File: src/rtl/fractal_sync_arbiter.sv
// Round-robin arbiter sharing one fractal sync node port among N_REQ local
// requesters. Requests are latched, issued downstream one at a time, and the
// node's wake is routed back only to the requester that was granted.

package fractal_sync_pkg;

    localparam int unsigned FSYNC_LVL_W = 2;
    localparam int unsigned FSYNC_ID_W  = 8;

    typedef struct packed {
        logic [FSYNC_LVL_W-1:0] lvl;
        logic [FSYNC_ID_W-1:0]  id;
    } fsync_sig_t;

    typedef struct packed {
        logic       sync;
        fsync_sig_t sig;
    } fsync_req_t;

    typedef struct packed {
        logic       wake;
        fsync_sig_t sig;
        logic       error;
    } fsync_rsp_t;

    typedef enum logic [1:0] {
        IDLE  = 2'd0,
        ISSUE = 2'd1,
        WAIT  = 2'd2
    } arb_state_e;

endpackage

// Handshake: there is no valid/ready back-pressure on any port. A request is a
// single-cycle req_i[i].sync pulse that is either latched (requester neither
// pending nor in flight) or answered next cycle with wake=1/error=1. Downstream,
// req_o.sync is a single-cycle pulse and the node answers with a single-cycle
// rsp_i.wake at any later cycle (or in the same cycle); each accepted request
// gets exactly one rsp_o[i].wake pulse unless a reset intervenes.
module fractal_sync_arbiter #(
    parameter type         fsync_req_t = fractal_sync_pkg::fsync_req_t,
    parameter type         fsync_rsp_t = fractal_sync_pkg::fsync_rsp_t,
    parameter int unsigned N_REQ       = 4,
    parameter int unsigned TIMEOUT     = 0
) (
    input  logic                         clk_i,
    input  logic                         rst_i,
    input  fsync_req_t                   req_i [N_REQ],
    output fsync_rsp_t                   rsp_o [N_REQ],
    output fsync_req_t                   req_o,
    input  fsync_rsp_t                   rsp_i,
    output logic                         busy_o,
    output fractal_sync_pkg::arb_state_e state_o
);

    localparam int unsigned IDX_W = (N_REQ > 1) ? $clog2(N_REQ) : 1;
    localparam int unsigned CNT_W = (TIMEOUT > 0) ? $clog2(TIMEOUT + 1) : 1;

    fractal_sync_pkg::arb_state_e state_q;
    logic [N_REQ-1:0]             pend_q;
    fsync_req_t                   pend_req_q [N_REQ];
    logic [IDX_W-1:0]             ptr_q;
    logic [IDX_W-1:0]             gnt_q;
    logic [CNT_W-1:0]             cnt_q;
    fsync_req_t                   req_q;
    fsync_rsp_t                   rsp_q [N_REQ];

    logic                         in_flight;
    logic                         found;
    logic [IDX_W-1:0]             pick;
    int                           idx;

    assign in_flight = (state_q != fractal_sync_pkg::IDLE);

    // Round-robin pick: first pending requester at or after ptr_q, wrapping.
    always_comb begin
        found = 1'b0;
        pick  = '0;
        idx   = 0;
        for (int k = 0; k < int'(N_REQ); k++) begin
            idx = (int'(ptr_q) + k) % int'(N_REQ);
            if (!found && pend_q[IDX_W'(idx)]) begin
                found = 1'b1;
                pick  = IDX_W'(idx);
            end
        end
    end

    // Request latching, duplicate detection, arbitration FSM and registered outputs.
    always_ff @(posedge clk_i) begin
        if (rst_i) begin
            state_q <= fractal_sync_pkg::IDLE;
            pend_q  <= '0;
            ptr_q   <= '0;
            gnt_q   <= '0;
            cnt_q   <= '0;
            req_q   <= '0;
            for (int i = 0; i < int'(N_REQ); i++) begin
                rsp_q[i]      <= '0;
                pend_req_q[i] <= '0;
            end
        end else begin
            req_q <= '0;

            // A pulse from a requester already pending or in flight is refused
            // with an error wake; otherwise it becomes pending.
            for (int i = 0; i < int'(N_REQ); i++) begin
                rsp_q[i] <= '0;
                if (req_i[i].sync) begin
                    if (pend_q[i] || (in_flight && (gnt_q == IDX_W'(i)))) begin
                        rsp_q[i].wake  <= 1'b1;
                        rsp_q[i].error <= 1'b1;
                    end else begin
                        pend_q[i]     <= 1'b1;
                        pend_req_q[i] <= req_i[i];
                    end
                end
            end

            case (state_q)
                fractal_sync_pkg::IDLE: begin
                    if (found) begin
                        gnt_q       <= pick;
                        pend_q[pick] <= 1'b0;
                        ptr_q       <= (pick == IDX_W'(N_REQ - 1)) ? '0 : pick + 1'b1;
                        cnt_q       <= '0;
                        req_q.sync  <= 1'b1;
                        req_q.sig   <= pend_req_q[pick].sig;
                        state_q     <= fractal_sync_pkg::ISSUE;
                    end
                end

                fractal_sync_pkg::ISSUE,
                fractal_sync_pkg::WAIT: begin
                    // Completion is written after the duplicate loop so it wins
                    // when both target the granted requester in one cycle.
                    if (rsp_i.wake) begin
                        rsp_q[gnt_q].wake  <= 1'b1;
                        rsp_q[gnt_q].sig   <= rsp_i.sig;
                        rsp_q[gnt_q].error <= rsp_i.error;
                        state_q            <= fractal_sync_pkg::IDLE;
                    end else if ((TIMEOUT != 0) && (cnt_q == CNT_W'(TIMEOUT))) begin
                        // Node state is left as is; the error tells software.
                        rsp_q[gnt_q].wake  <= 1'b1;
                        rsp_q[gnt_q].error <= 1'b1;
                        rsp_q[gnt_q].sig   <= '0;
                        state_q            <= fractal_sync_pkg::IDLE;
                    end else begin
                        cnt_q   <= cnt_q + 1'b1;
                        state_q <= fractal_sync_pkg::WAIT;
                    end
                end

                default: begin
                    state_q <= fractal_sync_pkg::IDLE;
                end
            endcase
        end
    end

    assign rsp_o   = rsp_q;
    assign req_o   = req_q;
    assign busy_o  = in_flight;
    assign state_o = state_q;

endmodule

File: config.mk
export PLATFORM = asap7
export DESIGN_NAME = fractal_sync_arbiter
export DESIGN_NICKNAME = d
export VERILOG_FILES = /design/src/rtl/fractal_sync_arbiter.sv
export SDC_FILE = /design/constraint.sdc
export NUM_CORES = 1
export LEC_CHECK = 0
export BUFFER_PORTS_ARGS = -buffer_cell BUFx2_ASAP7_75t_R
export CAP_MARGIN = 10
export CORE_ASPECT_RATIO = 1.2
export CORE_MARGIN = 1
export CORE_UTILIZATION = 25
export CORNER = BC
export DETAILED_ROUTE_END_ITERATION = 10
export RECOVER_POWER = 50
export SYNTH_ARGS = -nofsm -noshare
export SYNTH_HDL_FRONTEND = slang
export SYNTH_SLANG_ARGS = --single-unit
File: constraint.sdc
# times in ps, capacitances in fF
create_clock -name clk_i -period 220 [get_ports clk_i]
set_input_delay 33 -clock clk_i [delete_from_list [all_inputs] [get_ports clk_i]]
set_output_delay 33 -clock clk_i [all_outputs]
set_load 2 [all_outputs]
==> results.toml, run 1 <==
[yosys]
synth_xor_area_share_pct = 0.2505
avgSynthCellArea_um2 = 0.1368
synthesis.area_um2 = 64.02
yosysSeqAreaShare_pct = 49.65
synth_compound_area_share_pct = 19.84
syn_nets = 526
synth_comb_area_leader = "simple AND/OR/NAND/NOR gates"
synthAdderAreaFrac_pct = 0
yosys_warnings = 1
synth_cell_types = 29
synth.area.top_cells = "DFFHQNx1 50%, AND2x2 10%, OA211x2 7.3%"
synthSimpleGateAreaFrac_pct = 20.68
ys_ff_latch = 109
yosys.area.top_type_share_pct = 49.65
synthCells = 468
yosys.area.top_type = "DFFHQNx1"

[cts]
clkLatencyLatePin_ps = 51
ctsHtreeMaxLevel = 3
clk_pin_slew_ps = 25
ctsLongestPathBuffers = 2
numCtsBuffers = 9
cts_root_buf = "BUFx4"
numClockSinks = 109
tritoncts = "built"

[timing]
clock.fmax_mhz = 4862
slew_headroom_pct = 69.91
hold_viol_final = 0
finClkSkew_ps = 3.974
finalWorstSetupSlack_ps = 14.31
slew_viol_final = 0
fin_setup_tns_ps = 0
finalCritPeriodShare_pct = 93.50
setup-violations-final = 0
rsz0062_at_grt = "false"
worst_pin_slew_ps = 96.29
fin_crit_ps = 205.7

[critical_path]
max_stage_delay_ps = 57
critPathMaxFanout = 13
critPathSlowestCell = "DFFHQNx1"
cp.required_ps = 259
setup.worst_path.start_class = "flip-flop"
crit_type = "reg2reg"
endpoint_kind = "flip-flop"
worstPathCellList = "AND2x4 > AO21x1 > AO221x2 > BUFx6f > AO221x1 > OAI21x1"
arrival_ps = 245

[layout]
nets = 677
area_growth_pct = 25.42
diodes = 0
fillers = 1169
drive_gt1_share_pct = 52.08

[job]
maxCapViolations = 0

[detailed_routing]
wl_per_cell_um = 1.827
wl_m3_um = 647
drt_first_iter_violations = 106
routed_wl_mm = 1.374
drtPass1Iterations = 3
drc = 0
wl_m2_um = 573
viasPerCell = 5.625
num_vias = 4230
wl_m4_um = 88
ant_nets = 0

[placed_design]
place_ws_ps = 19.85
io_buffers = 119
dp_hpwl_mm = 1.073
routabilityCongestion = 0.5426

[power]
p_per_area_nw_per_um2 = 29970
p_leak_nw = 48.71
ir_drop_uv = 6170

[die]
rows = 64
core_um2 = 251.9
die_y_um = 19.53
pin_count = 120
dieWidth_um = 16.61
dieArea_um2 = 324.4
start_util_pct = 25.41

[global_routing]
grtUsageTotal_pct = 5.190
grt_pass1_vias = 4074
grt_pass1_wl_mm = 2.111
grt_max_degree = 41
grt_overflow = 0

[outcome]
status = "finished, final reports clean"

[hold_path]
min_path_type = "in2reg"
==> synth_stat cells <==
cell type,count
AND3x1,3
AOI211x1,3
NOR2x1,8
DFFHQNx1,109
OAI21x1,12
NAND2x1,47
OA21x2,7
AND4x1,4
AO21x1,7
INVx2,1
AOI21x1,4
BUFx2,20
AOI221x1,4
INVx1,79
BUFx3,5
XOR2x2,1
AOI22x1,1
BUFx6f,5
AO221x2,1
AO22x1,1
AO221x1,11
NAND2x2,1
OR3x1,4
AO22x2,10
OA211x2,40
AND2x4,2
OR2x2,3
AND2x2,73
NAND3x1,2
==> worst max-delay path, delay by kind of cell, from the launching register on <==
kind	cells	cell delay [ps]
and+or+nand+nor	1	22
buffers and inverters	1	23
DFF	1	57
AOI/OAI and AO/OA	4	88
==> area by class of cell <==
class	count	area (um2)	area share, %
multi-input combinational	249	26.10	32.50
clock inverter	3	0.5686	0.7082
tap	128	3.732	4.649
clock buffer	13	1.939	2.415
sequential	109	31.78	39.59
inverter	80	3.514	4.376
timing repair buffer	170	12.66	15.76
==> metal layers <==
metal	vias up	share of wire (%)	GRT usage [%]
M1	1804	-	-
M2	2179	42	11.36
M3	189	47	10.31
M4	58	6.4	1.648
M5	0	4.7	1.993
M6	0	0	0
M7	-	0	0
==> state kept, by name (all words and copies together) (netlist names) <==
| register | cells |
|---|---|
| req_o | 11 |
| ptr_q | 2 |
| pend_q | 4 |
| rsp_o | 48 |
| state_o | 2 |
| pend_req_q | 40 |
| gnt_q | 2 |
==> per-stage QoR <==
| step | hold slack [ps] | power [mW] | instance area (um2) | utilization [%] | instances |
|---|---|---|---|---|---|
| 5_1_grt | 2.524 | 2.485 | 80.29 | 31.87 | 752 |
| 3_5_place_dp | 43.24 | 1.914 | 74.80 | 29.69 | 695 |
| 4_1_cts | 0.1188 | 2.421 | 80.15 | 31.81 | 750 |
| 3_3_place_gp | 43.62 | 1.913 | 74.80 | 29.69 | 695 |
| 2_1_floorplan | 36.10 | 1.789 | 64.02 | - | 468 |
| 6_report | 2.828 | 2.407 | 80.29 | 31.87 | 752 |
==> cell usage in the layout, fill, tap and decap left out <==
cell type	instances
BUFx2	160
DFFHQNx1	109
INVx1	79
AND2x2	73
NAND2x1	47
OA211x2	40
OAI21x1	12
AO221x1	11
AO22x2	10
BUFx4	9
NOR2x1	8
BUFx3	8
AO21x1	7
OA21x2	7
AND4x1	4
OR3x1	4
AOI221x1	4
AOI21x1	4
AND3x1	3
OR2x2	3
AOI211x1	3
AND2x4	2
NAND3x1	2
BUFx12	2
BUFx6f	2
INVx2	1
XOR2x2	1
AO22x1	1
AO221x2	1
NAND2x2	1
AOI22x1	1
BUFx24	1
CKINVDCx6p67	1
BUFx4f	1
INVx6	1
INVx5	1
==> power by group <==
group | leakage (nW) | switching [mW] | internal [mW] | total (mW)
combinational | 29.0 | 0.426 | 0.411 | 0.837
clock | 1.98 | 0.269 | 0.245 | 0.514
sequential | 17.7 | 0.0996 | 0.956 | 1.06
total | 48.7 | 0.794 | 1.61 | 2.41
==> timing repair <==
| action | CTS | global route |
|---|---|---|
| setup buffers | 0 | 0 |
| resized for setup | 0 | 0 |
| endpoints found under the hold margin | 39 | 2 |
| hold buffers | 39 | 2 |
==> final timing paths <==
check,from,to,slack (ps),cells past startpoint
max reg2reg,pend_q[1]$_SDFF_PP0_,req_o[9]$_SDFF_PP0_,14,6
min reg2reg,ptr_q[0]$_SDFFE_PP0P_,ptr_q[0]$_SDFFE_PP0P_,44,1
max,pend_q[1]$_SDFF_PP0_,req_o[9]$_SDFF_PP0_,14,6
min,rst_i,req_o[10]$_SDFF_PP0_,3,3
==> kinds of logic after synthesis <==
group | Yosys count
AND/OR/NAND/NOR | 147
flip-flops | 109
buffers and inverters | 110
AO/OA/AOI/OAI | 101
XOR/XNOR | 1
Note: power is estimated with default switching activity, not from simulation.
==> inputs of run 2 (changes only) <==
- CORE_MARGIN: 1 -> default
- HOLD_SLACK_MARGIN: default -> 6.0
==> results.toml, run 2 (synthesis results as in run 1) <==
[outcome]
status = "finished, final reports clean"

[power]
p_per_area_nw_per_um2 = 29820
p_leak_nw = 49.06
total_power_mw = 2.412
swShare_pct = 33.02
power_switching_mw = 0.7963
p_comb_share_pct = 34.8
clockPowerShare_pct = 21.4
p_int_mw = 1.615
ir_drop_uv = 6155
seqPwrFrac_pct = 43.8

[critical_path]
cp.required_ps = 260
critPathMaxFanout = 13
critPathSlowestCell = "DFFHQNx1"
worstPathCellList = "AND2x4 > AO21x1 > AO221x2 > BUFx6f > AO221x1 > OAI21x1"
startpoint = "pend_q[1]$_SDFF_PP0_"
setup.worst_path.start_class = "flip-flop"
path_buf_inv = 1
max_stage_delay_ps = 57
arrival_ps = 245
crit_type = "reg2reg"
cp_top_family = "compound AO/OA/AOI/OAI gates"
endpoint_kind = "flip-flop"
r2r-start = "pend_q[1]$_SDFF_PP0_"

[global_routing]
grt_pass1_wl_mm = 2.114
grt_overflow = 0
grt_max_degree = 41
grtUsageTotal_pct = 5.192
grt_pass1_vias = 4102

[timing]
fin_setup_tns_ps = 0
slew_viol_final = 0
finClkSkew_ps = 5.509
setup-violations-final = 0
rsz0062_at_grt = "false"
fin_crit_ps = 205.4
finalWorstSetupSlack_ps = 14.62
clock.fmax_mhz = 4869
slew_headroom_pct = 69.74
hold_viol_final = 0
worst_pin_slew_ps = 96.82
finalCritPeriodShare_pct = 93.35

[placed_design]
place_area_um2 = 74.80
place_ws_ps = 19.85
dp_hpwl_mm = 1.073
routabilityCongestion = 0.5426
io_buffers = 119

[cts]
ctsLongestPathBuffers = 2
numCtsBuffers = 9
numClockSinks = 109
clk_pin_slew_ps = 27
ctsHtreeMaxLevel = 3
tritoncts = "built"
ctsResizeCount = 0
clkLatencyLatePin_ps = 52
cts_root_buf = "BUFx4"

[detailed_routing]
num_vias = 4218
viasPerCell = 5.550
wl_per_cell_um = 1.820
routed_wl_mm = 1.383
drt_first_iter_violations = 124
drc = 0
drtPass1Iterations = 4
ant_nets = 0

[layout]
diodes = 0
final_common_cell = "BUFx2"
fillers = 1166
layout_common_cells = "168 x BUFx2, 109 x DFFHQNx1, 79 x INVx1"
design_area_um2 = 80.88
drive_gt1_share_pct = 52.69
area_growth_pct = 26.33
largest_register_ffs = 48
final_core_util_pct = 32.10
nets = 685

[hold_path]
min_path_type = "in2reg"
hold_start = "rsp_i[11]"

[die]
dieWidth_um = 16.61
rows = 64
die_y_um = 19.53
pin_count = 120
start_util_pct = 25.41
dieArea_um2 = 324.4
core_um2 = 251.9

[job]
maxCapViolations = 0
[run 2: repair_timing]
action                     CTS  global route
hold buffers                45             4
hold endpoints to repair    48             8
setup endpoints to repair    0             0
setup buffers                0             0
[run 2: power by group through the flow]
stage / clock, mW / sequential (mW) / combinational (mW)
2_1_floorplan: 0 / 1.05 / 0.737
3_3_place_gp: 0 / 1.09 / 0.821
3_5_place_dp: 0 / 1.09 / 0.823
4_1_cts: 0.522 / 1.06 / 0.843
5_1_grt: 0.540 / 1.07 / 0.883
6_report: 0.515 / 1.06 / 0.840
[run 2: stage by stage]
stage / std cells / hold WS, ps
finish: 760 / 7.872
detailed placement: 695 / 43.24
global placement: 695 / 43.62
floorplan: 468 / 36.10
global route: 760 / 6.045
CTS: 756 / 6.006
[run 2: final timing paths]
kind	end	slack, ps	cells after the start
setup / recovery	req_o[9]$_SDFF_PP0_	15	6
hold / removal	state_o[1]$_SDFFE_PP0P_	8	4
setup reg to reg	req_o[9]$_SDFF_PP0_	15	6
hold reg to reg	ptr_q[0]$_SDFFE_PP0P_	45	1
[run 2: metal layers]
metal	wire length [um]	vias up	track usage, %
M1	-	1820	-
M2	578	2151	11.35
M3	657	191	10.37
M4	85	56	1.648
M5	61	0	1.931
M6	0	0	0
M7	0	-	0
[run 2: tightest hold or removal path, stage by stage]
cell and delay, ps:
BUFx2 10, BUFx2 15, INVx1 5, AND3x1 10
[run 2: layout make-up]
cell class	count	area, um2	area share [%]
clock buffers	13	1.939	2.398
clock inverters	3	0.5686	0.7031
inverters	80	3.514	4.345
multi-input cells	249	26.10	32.27
flip-flops and latches	109	31.78	39.30
well taps	128	3.732	4.615
repair buffers	178	13.24	16.37
==> inputs of run 3 (changes only) <==
==> constraint.sdc (replaced) <==
# times in ps, capacitances in fF
create_clock -name clk_i -period 220 [get_ports clk_i]
set_input_delay 44 -clock clk_i [delete_from_list [all_inputs] [get_ports clk_i]]
set_output_delay 44 -clock clk_i [all_outputs]
set_load 2 [all_outputs]
==> results.toml, run 3 (synthesis results as in run 1) <==
[outcome]
status = "finished, final reports clean"

[hold_path]
whs_path_depth = 2
hold_path_end = "pend_req_q[3][0]$_SDFFCE_PN0P_"
hold_start = "req_i[0]"
min_path_type = "in2reg"

[global_routing]
grtUsageTotal_pct = 5.330
grt_pass1_wl_mm = 2.135
grt_overflow = 0
grt_max_degree = 34
grt_pass1_vias = 3915

[placed_design]
io_buffers = 119
routabilityCongestion = 0.5561
dp_hpwl_mm = 1.078
place_ws_ps = 19.34

[timing]
setup-violations-final = 0
worst_pin_slew_ps = 93.91
clock.fmax_mhz = 4861
slew_viol_final = 0
finClkSkew_ps = 4.540
finalWorstSetupSlack_ps = 14.29
fin_setup_tns_ps = 0
rsz0062_at_grt = "false"
slew_headroom_pct = 70.65
finalCritPeriodShare_pct = 93.50
fin_crit_ps = 205.7
hold_viol_final = 0

[power]
total_power_mw = 2.308
ir_drop_uv = 4791
p_per_area_nw_per_um2 = 29830
p_leak_nw = 46.62

[cts]
numCtsBuffers = 9
ctsLongestPathBuffers = 2
tritoncts = "built"
clk_pin_slew_ps = 26
ctsHtreeMaxLevel = 3
cts_root_buf = "BUFx4"
clkLatencyLatePin_ps = 53
numClockSinks = 109

[detailed_routing]
drtPass1Iterations = 4
wl_m3_um = 666
viasPerCell = 5.679
routed_wl_mm = 1.397
drt_first_iter_violations = 78
wl_m2_um = 555
wl_m4_um = 104
num_vias = 4072
ant_nets = 0
wl_per_cell_um = 1.948
drc = 0

[critical_path]
setup.worst_path.start_class = "flip-flop"
r2r-start = "pend_q[0]$_SDFF_PP0_"
reg2reg_depth = 5
endpoint_kind = "flip-flop"
cp.required_ps = 259
crit_type = "reg2reg"
reg2reg_to = "req_o[6]$_SDFF_PP0_"
arrival_ps = 245
critPathMaxFanout = 20
reg2reg_slack_ps = 14

[layout]
ff_latch_area_um2 = 31.78
drive_gt1_share_pct = 49.24
multi_input_area_um2 = 26.10
final_common_cell = "BUFx2"
largest_register_ffs = 48
nets = 643
fillers = 1169
final_core_util_pct = 30.70
diodes = 0
layout_common_cells = "124 x BUFx2, 109 x DFFHQNx1, 79 x INVx1"
area_growth_pct = 20.81

[die]
core_um2 = 251.9
rows = 64
pin_count = 120
die_y_um = 19.53
dieWidth_um = 16.61
start_util_pct = 25.41
dieArea_um2 = 324.4

[job]
maxCapViolations = 0
run 3: metal layers:
layer  part of all wire (%)  vias to the layer above  global-route usage, %
M5                      5.1                        0                  2.179
M2                       40                     2076                  11.31
M1                        -                     1735                      -
M6                        0                        0                      0
M3                       48                      201                  10.40
M7                        0                        -                      0
M4                      7.4                       60                  2.209
run 3: power breakdown:
part,switching [mW],internal (mW)
Combinational,0.425,0.406
Clock,0.273,0.149
Sequential,0.0981,0.956
Total,0.796,1.51
run 3: final cells by class:
| cell class | instances | share of cell area, % |
|---|---|---|
| sequential | 109 | 41.09 |
| inverter | 80 | 4.543 |
| tap | 128 | 4.826 |
| clock buffer | 10 | 1.489 |
| multi-input combinational | 249 | 33.74 |
| clock inverter | 5 | 1.188 |
| timing repair buffer | 136 | 13.12 |
run 3: critical path: stages, from the launching register on:
cell and delay (ps):
DFFHQNx1 56, BUFx3 23, OR3x1 52, AND2x2 29, AO221x1 22, OAI21x1 7
run 3: how the worst max path moves through the flow:
| stage | from | to | slack, ps | depth (start not counted) |
|---|---|---|---|---|
| 4_1_cts | pend_q[0]$_SDFF_PP0_ | req_o[6]$_SDFF_PP0_ | 15 | 5 |
| 6_report | pend_q[0]$_SDFF_PP0_ | req_o[6]$_SDFF_PP0_ | 14 | 5 |
| 3_5_place_dp | pend_q[0]$_SDFF_PP0_ | req_o[6]$_SDFF_PP0_ | 19 | 5 |
| 2_1_floorplan | state_o[0]$_SDFFE_PP0P_ | req_o[0]$_SDFF_PP0_ | 42 | 7 |
| 5_1_grt | pend_q[0]$_SDFF_PP0_ | req_o[0]$_SDFF_PP0_ | 8 | 5 |
| 3_3_place_gp | pend_q[0]$_SDFF_PP0_ | req_o[3]$_SDFF_PP0_ | 21 | 5 |
run 3: stage by stage:
step	std cells	area [um2]	hold WS (ps)
after global placement	697	74.91	44.93
after floorplan	468	64.02	41.18
after detailed placement	697	74.91	44.75
final	717	77.35	8.715
after global routing	717	77.35	6.016
after CTS	712	76.98	7.557
run 3: repair_timing:
action                    4_1_cts  5_1_grt
hold buffers                    0        5
hold endpoints to repair        0        5
setup buffers                   0        0
gates resized for setup         0        0
